$ cat src/rtl/vfpu_stream_ctrl.sv
// -----------------------------------------------------------------------------
// vfpu_stream_ctrl
//
// Job sequencer for the vector FPU streamer. One job is an NB_OPERANDS-source,
// one-sink add. On start the descriptor is latched and the address-generator
// fields for all streams are driven from it. A one-cycle stream_clear_o flushes
// the streamer FIFOs. req_start is fired on every stream together once all of
// them report ready_start. Completion is signalled after each stream's done
// pulse has been seen.
//
// Optional watchdog: define VFPU_STREAM_CTRL_TIMEOUT_EN to bound the RUN state
// to TIMEOUT_CYCLES cycles. On expiry the job is aborted: err_o is set,
// the FIFOs are cleared and done_o still pulses.
//
// Ports
//   clk_i, rst_ni          clock, asynchronous active-low reset
//   clear_i                synchronous soft clear (dominates everything)
//   start_i                job start pulse (ignored while busy_o)
//   len_i, stride_i        job length in words, byte stride
//   src_base_i             packed source bases, operand k at [32k+31:32k]
//   sink_base_i            result base address
//   src_/sink_ready_start_i, src_/sink_done_i   streamer flags
//   src_/sink_req_start_o  streamer start requests
//   src_/sink_base_addr_o, trans_size_o, line_stride_o   addressgen fields
//   stream_clear_o         FIFO clear pulse
//   busy_o, done_o, err_o  job status
// -----------------------------------------------------------------------------
//
// state      | meaning
// -----------+----------------------------------------------------------------
// ST_IDLE    | no job, waiting for start_i
// ST_CLR     | descriptor latched, stream_clear_o high for this cycle
// ST_WAIT_RDY| waiting for all ready_start; req_start fires in the exit cycle
// ST_RUN     | collecting per-stream done pulses (watchdog runs if enabled)
// ST_FINISH  | done_o high for this cycle, back to idle next
//
module vfpu_stream_ctrl #(
    parameter int NB_OPERANDS    = 2,
    parameter int LEN_WIDTH      = 16,
    parameter int TIMEOUT_CYCLES = 65535
) (
    input  logic                      clk_i,
    input  logic                      rst_ni,
    input  logic                      clear_i,
    input  logic                      start_i,
    input  logic [LEN_WIDTH-1:0]      len_i,
    input  logic [15:0]               stride_i,
    input  logic [NB_OPERANDS*32-1:0] src_base_i,
    input  logic [31:0]               sink_base_i,
    input  logic [NB_OPERANDS-1:0]    src_ready_start_i,
    input  logic [NB_OPERANDS-1:0]    src_done_i,
    input  logic                      sink_ready_start_i,
    input  logic                      sink_done_i,
    output logic [NB_OPERANDS-1:0]    src_req_start_o,
    output logic [NB_OPERANDS*32-1:0] src_base_addr_o,
    output logic                      sink_req_start_o,
    output logic [31:0]               sink_base_addr_o,
    output logic [LEN_WIDTH-1:0]      trans_size_o,
    output logic [15:0]               line_stride_o,
    output logic                      stream_clear_o,
    output logic                      busy_o,
    output logic                      done_o,
    output logic                      err_o
);

    localparam int NB_STREAMS = NB_OPERANDS + 1;

    typedef enum logic [2:0] {
        ST_IDLE,
        ST_CLR,
        ST_WAIT_RDY,
        ST_RUN,
        ST_FINISH
    } state_e;

    state_e                      state_q, state_d;
    logic [LEN_WIDTH-1:0]        len_q, len_d;
    logic [15:0]                 stride_q, stride_d;
    logic [NB_OPERANDS*32-1:0]   src_base_q, src_base_d;
    logic [31:0]                 sink_base_q, sink_base_d;
    logic [NB_STREAMS-1:0]       done_mask_q, done_mask_d;
    logic                        stream_clear_q, stream_clear_d;
    logic                        busy_q, busy_d;
    logic                        done_q, done_d;
    logic                        err_q, err_d;

    logic                        all_ready;
    logic                        fire;
    logic [NB_STREAMS-1:0]       done_in;
    logic [NB_STREAMS-1:0]       done_mask_nxt;

`ifdef VFPU_STREAM_CTRL_TIMEOUT_EN
    localparam logic [31:0] TMO_LOAD = 32'(TIMEOUT_CYCLES);
    logic [31:0]                 tmo_cnt_q, tmo_cnt_d;
`else
    // The limit only matters with the watchdog built in.
    logic                        unused_timeout;
    assign unused_timeout = ^32'(TIMEOUT_CYCLES);
`endif

    assign all_ready = (&src_ready_start_i) & sink_ready_start_i;
    assign done_in   = {sink_done_i, src_done_i};

    // req_start follows ready_start combinationally so the request lands in
    // the same cycle the last stream becomes ready, as the handshake expects.
    assign fire = (state_q == ST_WAIT_RDY) && all_ready;

    always_comb begin
        state_d        = state_q;
        len_d          = len_q;
        stride_d       = stride_q;
        src_base_d     = src_base_q;
        sink_base_d    = sink_base_q;
        done_mask_d    = done_mask_q;
        stream_clear_d = 1'b0;
        busy_d         = busy_q;
        done_d         = 1'b0;
        err_d          = err_q;
        done_mask_nxt  = done_mask_q | done_in;
`ifdef VFPU_STREAM_CTRL_TIMEOUT_EN
        tmo_cnt_d      = tmo_cnt_q;
`endif

        unique case (state_q)
            ST_IDLE: begin
                if (start_i) begin
                    len_d       = len_i;
                    stride_d    = stride_i;
                    src_base_d  = src_base_i;
                    sink_base_d = sink_base_i;
                    busy_d      = 1'b1;
                    done_mask_d = '0;
                    if (len_i == '0) begin
                        // Empty job: report it as an error and complete
                        // without touching the streamer.
                        state_d = ST_FINISH;
                        err_d   = 1'b1;
                        done_d  = 1'b1;
                    end else begin
                        state_d        = ST_CLR;
                        stream_clear_d = 1'b1;
                    end
                end
            end

            ST_CLR: begin
                state_d = ST_WAIT_RDY;
            end

            ST_WAIT_RDY: begin
                if (all_ready) begin
                    // Done pulses coinciding with req_start still count.
                    if (&done_mask_nxt) begin
                        state_d     = ST_FINISH;
                        done_d      = 1'b1;
                        done_mask_d = '0;
                    end else begin
                        state_d     = ST_RUN;
                        done_mask_d = done_mask_nxt;
                    end
`ifdef VFPU_STREAM_CTRL_TIMEOUT_EN
                    tmo_cnt_d = TMO_LOAD;
`endif
                end
            end

            ST_RUN: begin
                if (&done_mask_nxt) begin
                    state_d     = ST_FINISH;
                    done_d      = 1'b1;
                    done_mask_d = '0;
                end
`ifdef VFPU_STREAM_CTRL_TIMEOUT_EN
                else if (tmo_cnt_q == '0) begin
                    state_d        = ST_FINISH;
                    done_d         = 1'b1;
                    err_d          = 1'b1;
                    stream_clear_d = 1'b1;
                    done_mask_d    = '0;
                end else begin
                    done_mask_d = done_mask_nxt;
                    tmo_cnt_d   = tmo_cnt_q - 32'd1;
                end
`else
                else begin
                    done_mask_d = done_mask_nxt;
                end
`endif
            end

            ST_FINISH: begin
                state_d     = ST_IDLE;
                busy_d      = 1'b0;
                done_mask_d = '0;
            end

            default: begin
                state_d = ST_IDLE;
                busy_d  = 1'b0;
            end
        endcase

        if (clear_i) begin
            state_d        = ST_IDLE;
            len_d          = '0;
            stride_d       = '0;
            src_base_d     = '0;
            sink_base_d    = '0;
            done_mask_d    = '0;
            stream_clear_d = 1'b0;
            busy_d         = 1'b0;
            done_d         = 1'b0;
            err_d          = 1'b0;
`ifdef VFPU_STREAM_CTRL_TIMEOUT_EN
            tmo_cnt_d      = '0;
`endif
        end
    end

    always_ff @(posedge clk_i or negedge rst_ni) begin
        if (!rst_ni) begin
            state_q        <= ST_IDLE;
            len_q          <= '0;
            stride_q       <= '0;
            src_base_q     <= '0;
            sink_base_q    <= '0;
            done_mask_q    <= '0;
            stream_clear_q <= 1'b0;
            busy_q         <= 1'b0;
            done_q         <= 1'b0;
            err_q          <= 1'b0;
`ifdef VFPU_STREAM_CTRL_TIMEOUT_EN
            tmo_cnt_q      <= '0;
`endif
        end else begin
            state_q        <= state_d;
            len_q          <= len_d;
            stride_q       <= stride_d;
            src_base_q     <= src_base_d;
            sink_base_q    <= sink_base_d;
            done_mask_q    <= done_mask_d;
            stream_clear_q <= stream_clear_d;
            busy_q         <= busy_d;
            done_q         <= done_d;
            err_q          <= err_d;
`ifdef VFPU_STREAM_CTRL_TIMEOUT_EN
            tmo_cnt_q      <= tmo_cnt_d;
`endif
        end
    end

    assign src_req_start_o  = {NB_OPERANDS{fire}};
    assign sink_req_start_o = fire;
    assign src_base_addr_o  = src_base_q;
    assign sink_base_addr_o = sink_base_q;
    assign trans_size_o     = len_q;
    assign line_stride_o    = stride_q;
    assign stream_clear_o   = stream_clear_q;
    assign busy_o           = busy_q;
    assign done_o           = done_q;
    assign err_o            = err_q;

endmodule

$ cat config.mk
export PLATFORM = ihp-sg13g2
export DESIGN_NAME = vfpu_stream_ctrl
export DESIGN_NICKNAME = d
export VERILOG_FILES = /design/src/rtl/vfpu_stream_ctrl.sv
export SDC_FILE = /design/constraint.sdc
export NUM_CORES = 1
export LEC_CHECK = 0
export ABC_AREA = 0
export BUFFER_PORTS_ARGS = -buffer_cell sg13g2_buf_2
export CAP_MARGIN = 5
export CORE_ASPECT_RATIO = 1.2
export CORE_MARGIN = 25
export CORE_UTILIZATION = 51
export DETAILED_ROUTE_END_ITERATION = 8
export PLACE_DENSITY = 0.82
export SETUP_SLACK_MARGIN = 0.02
export SYNTH_ARGS = -nofsm -noshare
export SYNTH_HDL_FRONTEND = slang
export SYNTH_SLANG_ARGS = --single-unit
$ cat constraint.sdc
create_clock -name clk_i -period 1.3 [get_ports clk_i]
set_input_delay 0 -clock clk_i [delete_from_list [all_inputs] [get_ports clk_i]]
set_output_delay 0 -clock clk_i [all_outputs]
set_load 0.01 [all_outputs]
; ---- Word level (Yosys, flattened, before mapping)
; Index checks and enable logic that the tools add are counted.
[totals]
out_inout_bits = 135
word_cells = 76
ff_bits = 138
[classes]
n_reduce_logical = 15
mux = 41
n_eq_ne = 8
bitwise = 2
[op_table]
columns = op, n
row1 = 64-bit 2-to-1 mux, 3
row2 = 16-bit 2-to-1 mux, 6
row3 = 32-bit 2-to-1 mux, 3
row4 = 3-bit 2-to-1 mux, 10
row5 = 3-bit case mux with 4 select lines, 2
row6 = 16-bit zero test, 1
row7 = 1-bit 2-to-1 mux, 15
row8 = 3-bit AND reduction, 4
row9 = 3-bit inequality test (second input constant), 3
row10 = 3-bit by 2-bit == test with 1-bit output (second input constant), 2
row11 = 2-bit AND reduction, 3
row12 = 2-bit nonzero test, 3
row13 = 5-bit nonzero test, 1
row14 = 3-bit by 1-bit == test with 1-bit output (second input constant), 1
row15 = 3-bit == test (second input constant), 1
row16 = 3-bit zero test, 1
row17 = 3-bit OR, 1
row18 = 1-bit case mux with 3 select lines, 1
row19 = 3-bit OR reduction, 1
row20 = 2-bit by 1-bit inequality test with 1-bit output (second input constant), 1
row21 = 1-bit case mux with 2 select lines, 1
row22 = 1-bit AND, 1
row23 = 1-bit logical AND, 1

; ---- Depth between registers and ports, before layout
; Gate-level depths: netlist of the first run.
[logic_depth]
word_depth = 6
depth_mapped = 7

; ---- Worst setup path after synthesis of the first run
; Ideal clock, no wire load.
[synth_timing]
path_type = reg2reg
from = reg state_q[1]
to = reg stride_q[10], in the netlist line_stride_o[10]
setup_time_ns = 0.128
setup_slack_ns = 0.401
stages_incl_launch_ff = 7
required_time_ns = 1.172
t_arrival_ns = 0.771
n_path_buf = 3
period_less_slack_ns = 0.899
path_cell_list = dfrbpq_1 > nor4_2 > buf_8 > buf_16 > buf_16 > nand2_2 > a21oi_2
[synth_between]
elab_chain_len = 3
[synth_lines]
columns = item, line
row1 = from (decl), 76  ; state_e state_q, state_d;
row2 = from (signal assigned), 236  ; state_q <= state_d;
row3 = 3-bit zero test, 124  ; unique case (state_q)
row4 = 2-bit nonzero test (no source line), n/a
row5 = 2-bit AND reduction (no source line), n/a
row6 = to (signal assigned), 238  ; stride_q <= stride_d;
row7 = to (decl), 78  ; logic [15:0] stride_q, stride_d;
; Every way passes these cells.
; A chain may end at the register's enable or synchronous reset.

; ---- Worst setup path in the final report of the first run
[layout_timing]
from = reg state_q[1]
to = reg src_base_q[46], in the netlist src_base_addr_o[46]
[layout_between]
elab_chain_len = 3
[layout_lines]
columns = item, line
row1 = 3-bit zero test, 124
row2 = 2-bit nonzero test (no source line), n/a
row3 = 2-bit AND reduction (no source line), n/a
row4 = to (signal assigned), 239  ; src_base_q <= src_base_d;
row5 = to (decl), 79  ; logic [NB_OPERANDS*32-1:0] src_base_q, src_base_d;
; Every way passes these cells.

==> qor.csv, run 1 <==
metric,value,unit
status,"complete, but fails checks",
failed_checks,fanout limit,
netlist_area,12300,µm²
postLayoutCoreUtil,0.7752,
drt_wl_total,38280,µm
ir_drop,11670,µV
fp.coreArea,23470,µm²
grt_util_metal2,0.3231,
drv_cap,0,
min_period_over_period,0.9299,
dp_hpwl,24570,µm
worstHoldPathCells,5,
yosysTopAreaCell,dfrbpq_1,
die_width,191.8,µm
fmax,0.8272,GHz
yosysSeqAreaShare,0.5497,
diodes,0,
grt_overflow_total,0,
rsz0062_at_grt,yes,
die_height,220.1,µm
power_frac_seq,0.473,
antenna_found_initial,0,
switching_power,2.632,mW
worst_pin_slew,304.8,ps
slew_viol_final,0,
place_area,14460,µm²
power.leakage,537.7,nW
num_rows,44,
grt_first_pass_wirelength,55800,µm
numCtsBuffers,49,
final_nets,1271,
critPathLaunchType,flip-flop,
finalWorstSetupSlack,91.11,ps
clk_path_buf_depth,3,
pre_cts_slack,39.89,ps
firstDrtPassIters,4,
ant_nets,0,
postSynthCellCount,616,
avgSynthCellArea,19.96,µm²
layout_commonest_cell,buf_2,
clkLatencyLatePin,360,ps
grt_busiest_layer,Metal2,
clk_pin_slew,20,ps
cp-end-kind,flip-flop,
cts_sinks,138,
r2r-end,src_base_addr_o[46],
wl_per_cell,33.55,µm
tns,0,ps
instances_no_fill,1141,
drt_iter0_markers,623,
drive_gt1_frac,0.4759,
timing.hold.ws,13.87,ps
viasPerCell,5.970,
worstPathArrival,1430,ps
r2r_start,state_q[1],
total_power,13.28,mW
gp_congestion,0.6008,
die-area,42210,µm²
grt_pass1_vias,6868,
grt_max_degree,17,
min-delay-start,start_i,
drcViolationCount,0,
switching_share,0.1982,
synth_warnings,1,
hold_viol,0,
setup_viol_count_final,0,
worst-path-max-fanout,8,
max_slew_margin,0.8785,
reg2reg_slack,90,ps
syn_to_final_growth,47.95,%
intPower,10.65,mW
taps,0,
worstSetupPathType,reg2reg,
r2r_cells,8,
globalRoutemetal4Util,0.01076,
cp_data_required_time,1520,ps
period_needed,1209,ps
cts_root_buf,buf_8,
grt_use_total,0.1201,
drv_fanout,1,
start_util,0.5240,
p_per_area,729.9,nW/µm²
use_metal3,0.1650,
cts_tree,done,
final_area,18190,µm²
p_comb_frac,0.131,
ys_seq_elements,138,
yosysTopAreaCellShare,0.5497,
finClkSkew,4.601,ps
htreeDepth,5,
ys_types,26,
placed_cells,949,
final_cell_mix,"buf_2 (300), nand2_1 (169), dfrbpq_1 (137), dlygate4sd3_1 (132), a21oi_2 (90)",
hold_end,state_q[0],
hold_path_class,in2reg,
synthTopCellsByArea,"dfrbpq_1 (55%), a21oi_2 (11%), nand2_1 (10%)",
clockPowerShare,0.396,
pin_count,273,
portBuffers,272,
synth_fp_nets,754,
vias,6812,
==> cells in the mapped netlist (all sizes together) <==
master and instances:
a21o 2, a21oi 137, and2 1, buf 47, dfrbpq 138, inv 4, nand2 258, nand2b 3
nand3 1, nand3b 2, nand4 1, nor2 11, nor2b 1, nor3 2, nor4 5, o21ai 2
or2 1
==> logic make-up after synthesis <==
family | after synthesis | share of synthesized area
flip-flops | 138 | 0.5497
buffers and inverters | 51 | 0.1052
AO/OA/AOI/OAI | 141 | 0.1444
AND/OR/NAND/NOR | 286 | 0.2006
==> critical path, stage by stage, from the launching register on <==
cell	delay (ps)
dfrbpq_2	210
nor4_2	170
buf_2	140
buf_4	120
buf_8	80
buf_2	110
buf_1	90
nand2_1	60
a21oi_1	90
==> worst max-delay path by stage <==
| stage | startpoint | to | slack, ps | cells after the start |
|---|---|---|---|---|
| 2_1_floorplan | state_q[1] | line_stride_o[10] | 400 | 6 |
| 3_3_place_gp | state_q[0] | src_base_addr_o[17] | 190 | 7 |
| 3_5_place_dp | state_q[0] | src_base_addr_o[48] | 40 | 8 |
| 4_1_cts | state_q[0] | src_base_addr_o[48] | 20 | 8 |
| 5_1_grt | state_q[2] | src_base_addr_o[45] | 20 | 8 |
| 6_report | state_q[1] | src_base_addr_o[46] | 90 | 8 |
==> state kept, by name, indices dropped and copies added (netlist names) <==
signal,cells
stream_clear_o,1
src_base_addr_o,64
state_q,3
err_o,1
trans_size_o,16
done_mask_q,3
line_stride_o,16
done_o,1
busy_o,1
sink_base_addr_o,32
==> layout make-up <==
| class | count | area, µm² |
|---|---|---|
| Multi-Input combinational cell | 427 | 4244 |
| Timing Repair Buffer | 513 | 5608 |
| Inverter | 4 | 21.77 |
| Sequential cell | 138 | 6762 |
| Clock buffer | 49 | 1504 |
| Fill cell | 821 | 5276 |
| Clock inverter | 10 | 54.43 |
==> repair_timing <==
action | 4_1_cts | 5_1_grt
setup endpoints to repair | 0 | 11
setup buffers | 0 | 1
gates resized for setup | 0 | 5
hold buffers | 132 | 0
hold endpoints to repair | 133 | 0
==> metal layers <==
metal | part of all wire | routed length, µm
Metal3 | 0.39 | 15090
Metal2 | 0.54 | 20850
Metal4 | 0.061 | 2344
Metal5 | 0 | 0
==> power by group through the flow <==
stage          sequential [mW]  clock (mW)  combinational, mW
6_report                  6.28        5.26               1.73
5_1_grt                   6.30        5.50               1.85
4_1_cts                   6.27        5.23               1.66
3_5_place_dp              6.31           0               1.40
3_3_place_gp              6.30           0               1.38
2_1_floorplan             6.36           0              0.946
No activity file was read; power rests on OpenSTA's default activity.
==> run 2, diff against run 1 <==
--- a/config.mk
+++ b/config.mk
@@ -6,13 +6,13 @@
 export NUM_CORES = 1
 export LEC_CHECK = 0
 export ABC_AREA = 0
-export BUFFER_PORTS_ARGS = -buffer_cell sg13g2_buf_2
 export CAP_MARGIN = 5
 export CORE_ASPECT_RATIO = 1.2
 export CORE_MARGIN = 25
 export CORE_UTILIZATION = 51
 export DETAILED_ROUTE_END_ITERATION = 8
-export PLACE_DENSITY = 0.82
+export DONT_BUFFER_PORTS = 1
+export PLACE_DENSITY = 0.69
 export SETUP_SLACK_MARGIN = 0.02
 export SYNTH_ARGS = -nofsm -noshare
 export SYNTH_HDL_FRONTEND = slang
==> run 2 against run 1 <==
  * The run ends with hold timing, fanout limit unresolved
  * Core utilization decreased by 11 points
  * Clock power about the same
  * Wire length fell by 19%
  * Setup slack got worse by 32 ps
  * Die area unchanged
  * Register-to-register slack lost 30 ps
  * First-iteration DRC count down 44%
  * Sequential power rose by 2%
  * Power is 3.9% lower
  * Clock skew is 1.2 ps higher
  * Critical path type unchanged
  * Critical endpoint is now src_base_addr_o[51]
  * Largest power group unchanged
==> qor.csv, run 2 (synthesis results as in run 1) <==
metric,value,unit
worstSetupPathType,reg2reg,
clk_pin_slew,30,ps
dp_hpwl,20410,µm
setup_viol_count_final,0,
die_height,220.1,µm
p_comb_frac,0.088,
cp_data_required_time,1540,ps
clk_path_buf_depth,3,
nFillCells,961,
antenna_found_initial,0,
num_rows,44,
worstPathArrival,1480,ps
clockPowerShare,0.410,
r2r-end,src_base_addr_o[51],
power.leakage,661.7,nW
worst-path-max-fanout,6,
numCtsBuffers,49,
worst_pin_slew,259.2,ps
drv_fanout,2,
rsz0062_at_grt,yes,
drive_gt1_frac,0.3132,
cts_tree,done,
htreeDepth,5,
die-area,42210,µm²
r2r_start,state_q[0],
hold_end,err_o,
drt_iter0_markers,346,
grt_max_degree,139,
finClkSkew,5.767,ps
wl_per_cell,37.43,µm
cts_sinks,138,
critPathLaunchType,flip-flop,
hold_viol,214,
intPower,10.40,mW
multi_input_area,4244,µm²
cts_root_buf,buf_8,
switching_power,2.369,mW
switching_share,0.1855,
power_frac_seq,0.502,
drt_wl_total,30960,µm
drv_cap,0,
regArea,6762,µm²
period_needed,1241,ps
worstHoldPathCells,1,
drcViolationCount,0,
reg2reg_slack,60,ps
p_per_area,820.1,nW/µm²
hold_path_class,in2reg,
r2r_cells,5,
ant_nets,0,
largest_reg_flops,64,
final_nets,957,
start_util,0.5240,
final_cell_mix,"nand2_1 (169), dlygate4sd3_1 (144), dfrbpq_1 (137), a21oi_2 (90), nand2_2 (89)",
grt_first_pass_wirelength,44250,µm
failed_checks,"hold timing, fanout limit",
fmax,0.8061,GHz
drt-metal2-wl,15950,µm
slew_viol_final,0,
min_period_over_period,0.9543,
metal3_length,14040,µm
status,"complete, but fails checks",
taps,0,
gp_congestion,0.6050,
postLayoutCoreUtil,0.6633,
layout_commonest_cell,nand2_1,
fp.coreArea,23470,µm²
timing.hold.ws,-287.5,ps
vias,5324,
grt_pass1_vias,5475,
diodes,0,
ir_drop,13710,µV
pin_count,273,
firstDrtPassIters,5,
clkLatencyLatePin,360,ps
cp-end-kind,flip-flop,
top_layer_used,Metal5,
min-delay-start,clear_i,
die_width,191.8,µm
syn_to_final_growth,26.59,%
viasPerCell,6.438,
wl_metal4,960,µm
grt_overflow_total,0,
grt_use_total,0.09403,
max_slew_margin,0.8966,
portBuffers,0,
==> run 2: layout make-up <==
| cell class | instances | area share |
|---|---|---|
| clock buffer | 49 | 0.09662 |
| clock inverter | 10 | 0.003496 |
| inverter | 4 | 0.001399 |
| multi-input combinational | 427 | 0.2726 |
| sequential | 138 | 0.4344 |
| timing repair buffer | 199 | 0.1915 |
==> run 2: timing repair <==
action / in CTS / in global routing
setup buffers: 0 / 0
pin swaps: 0 / 2
resized for setup: 1 / 9
hold buffers: 138 / 8
endpoints found under the setup margin: 8 / 30
endpoints found under the hold margin: 276 / 195
==> run 2: worst max-delay path, cell delays in order (launching register included) <==
cell,delay (ps)
dfrbpq_2,210
nor4_2,220
buf_4,190
nand2_1,60
dlygate4sd3_1,380
a21oi_1,60
==> run 2: worst max-delay path by stage <==
stage               cells past startpoint                   to       start
CTS                                     7     trans_size_o[13]  state_q[0]
global placement                        6  src_base_addr_o[44]  state_q[1]
detailed placement                      7     trans_size_o[11]  state_q[0]
floorplan                               6    line_stride_o[10]  state_q[1]
finish                                  5  src_base_addr_o[51]  state_q[0]
global route                            8  src_base_addr_o[47]  state_q[1]
==> run 2: metrics by stage <==
| step | std cells | power (mW) | setup WS [ps] | cell area (µm²) | setup TNS, ps |
|---|---|---|---|---|---|
| 6_report | 827 | 12.77 | 59.44 | 15570 | 0 |
| 5_1_grt | 827 | 13.14 | 11.40 | 15570 | 0 |
| 4_1_cts | 819 | 12.71 | 31.64 | 15340 | 0 |
| 3_5_place_dp | 622 | 7.196 | -58.46 | 11530 | -417.4 |
| 3_3_place_gp | 620 | 7.158 | 137.4 | 11520 | 0 |
| 2_1_floorplan | 616 | 7.301 | 401.1 | 12300 | 0 |
==> run 2: power by group through the flow <==
stage	logic [mW]	registers, mW	clock network, mW
after floorplan	0.946	6.36	0
after global placement	0.705	6.45	0
after detailed placement	0.742	6.45	0
after CTS	1.03	6.41	5.26
after global routing	1.21	6.44	5.49
final	1.13	6.41	5.23
==> run 2: per-layer routing <==
metal	global-route usage	vias to the layer above
Metal5	0	-
Metal2	0.2325	2642
Metal3	0.1517	143
Metal4	0.0002109	6
Metal1	-	2533
==> run 3, diff against run 2 <==
--- a/config.mk
+++ b/config.mk
@@ -12,7 +12,7 @@
 export CORE_UTILIZATION = 51
 export DETAILED_ROUTE_END_ITERATION = 8
 export DONT_BUFFER_PORTS = 1
-export PLACE_DENSITY = 0.69
+export PLACE_DENSITY = 0.73
 export SETUP_SLACK_MARGIN = 0.02
 export SYNTH_ARGS = -nofsm -noshare
 export SYNTH_HDL_FRONTEND = slang
==> run 3 against run 2 <==
  * The flow still finishes with violations (hold timing, fanout limit)
  * Setup slack improved by 37 ps
  * Final area fell by 1.7%
  * Power fell by 0.96%
  * Die area did not move
  * First-iteration DRC count fell by 2.6%
  * Fmax rose by 3.1%
  * Sequential power barely moved
  * Register-to-register slack improved by 40 ps
  * Critical path type unchanged
  * Critical endpoint is now state_q[0]
  * Highest routed layer is now Metal4
==> qor.csv, run 3 (synthesis results as in run 1) <==
metric,value,unit
setup_viol_count_final,0,
r2r_cells,6,
crit_top_cell,o21ai_1,
reg2reg_slack,100,ps
viasPerCell,6.339,
drv_cap,0,
drv_fanout,1,
wl_per_cell,36.66,µm
top_layer_used,Metal4,
tns,0,ps
drcViolationCount,0,
p_per_area,825.9,nW/µm²
metal3_length,13200,µm
layout_commonest_cell,nand2_1,
place_area,11460,µm²
taps,0,
num_rows,44,
grt_max_degree,139,
r2r_start,state_q[2],
nFillCells,1000,
wl_metal4,1134,µm
portBuffers,0,
multi_input_area,4244,µm²
worstHoldPathCells,1,
slew_viol_final,0,
fp.coreArea,23470,µm²
hold_path_class,in2reg,
cts_root_buf,buf_8,
cp_data_required_time,1530,ps
critPathSlowestCell,dlygate4sd3_1,
fmax,0.8310,GHz
grt_use_total,0.09322,
max_slew_margin,0.8958,
cts_sinks,138,
grt_overflow_total,0,
ant_nets,0,
antenna_found_initial,0,
largest_reg_flops,64,
power.leakage,669.0,nW
failed_checks,"hold timing, fanout limit",
grt_first_pass_wirelength,43550,µm
clkLatencyLatePin,360,ps
finClkSkew,6.529,ps
regArea,6762,µm²
drt_iter0_markers,337,
r2r-end,state_q[0],
path_cells,nand2b_1 > buf_1 > nor2_1 > o21ai_1 > dlygate4sd3_1 > o21ai_1,
finalWorstSetupSlack,96.58,ps
grt_pass1_vias,5347,
hold_end,src_base_addr_o[45],
drt-metal2-wl,15790,µm
final_nets,952,
worst-path-max-fanout,5,
die-area,42210,µm²
worstSetupPathType,reg2reg,
worst_pin_slew,261.3,ps
critPathLaunchType,flip-flop,
syn_to_final_growth,24.49,%
die_width,191.8,µm
hold_viol,270,
worstPathArrival,1430,ps
min-delay-start,clear_i,
timing.hold.ws,-282.9,ps
vias,5211,
ir_drop,8582,µV
clk_path_buf_depth,3,
hold_buffers,138,
clk_pin_slew,30,ps
pre_cts_slack,133.6,ps
status,"complete, but fails checks",
die_height,220.1,µm
dp_hpwl,20350,µm
drt_wl_total,30130,µm
min_period_over_period,0.9257,
cts_tree,done,
firstDrtPassIters,4,
period_needed,1203,ps
numCtsBuffers,49,
gp_congestion,0.5993,
pin_count,273,
htreeDepth,5,
cp-end-kind,flip-flop,
diodes,0,
critPathMaxStageDelay,400,ps
drive_gt1_frac,0.3041,
rsz0062_at_grt,yes,
final_area,15310,µm²
final_cell_mix,"nand2_1 (169), dlygate4sd3_1 (138), dfrbpq_1 (137), a21oi_2 (90), nand2_2 (89)",
start_util,0.5240,
## run 3: stage by stage
step / util / total power [mW] / std cells / hold slack [ps]
after floorplan: - / 7.301 / 616 / 97.01
after global routing: 0.6523 / 13.02 / 822 / -251.9
after global placement: 0.4883 / 7.124 / 621 / 100.7
final: 0.6523 / 12.64 / 822 / -282.9
after CTS: 0.6507 / 12.65 / 818 / -252.4
after detailed placement: 0.4883 / 7.163 / 621 / 102.1
## run 3: layout make-up
type                            count  share of cell area
Sequential cell                   138              0.4417
Clock inverter                     10            0.003555
Inverter                            4            0.001422
Timing Repair Buffer              194              0.1779
Clock buffer                       49             0.09825
Multi-Input combinational cell    427              0.2772
## run 3: worst max-delay path by stage
| stage | cells after the start | start | slack (ps) | to |
|---|---|---|---|---|
| 2_1_floorplan | 6 | state_q[1] | 400 | line_stride_o[10] |
| 3_3_place_gp | 6 | state_q[1] | 200 | line_stride_o[4] |
| 3_5_place_dp | 6 | state_q[0] | 130 | src_base_addr_o[37] |
| 4_1_cts | 5 | state_q[1] | 60 | stream_clear_o |
| 5_1_grt | 5 | state_q[2] | 8 | done_mask_q[1] |
| 6_report | 6 | state_q[2] | 100 | state_q[0] |
## run 3: critical path, delay by kind of cell (launching register included)
family                 cells  cell delay (ps)
AOI/OAI and AO/OA          2              170
DFF                        1              210
and+or+nand+nor            2              190
buffers and inverters      2              490
## run 3: where the power goes
| part | internal [mW] | switching, mW | total [mW] |
|---|---|---|---|
| sequential | 6.16 | 0.245 | 6.41 |
| clock | 3.66 | 1.55 | 5.21 |
| combinational | 0.505 | 0.519 | 1.02 |
## run 3: metal layers
layer / vias up / global-route usage
Metal5: - / 0
Metal4: 0 / 0.008226
Metal3: 140 / 0.1415
Metal2: 2552 / 0.2339
Metal1: 2519 / -
## run 3: repair_timing
action | in CTS | in global routing
setup buffers | 0 | 4
resized for setup | 0 | 5
endpoints found under the hold margin | 276 | 229
setup endpoints to repair | 0 | 16
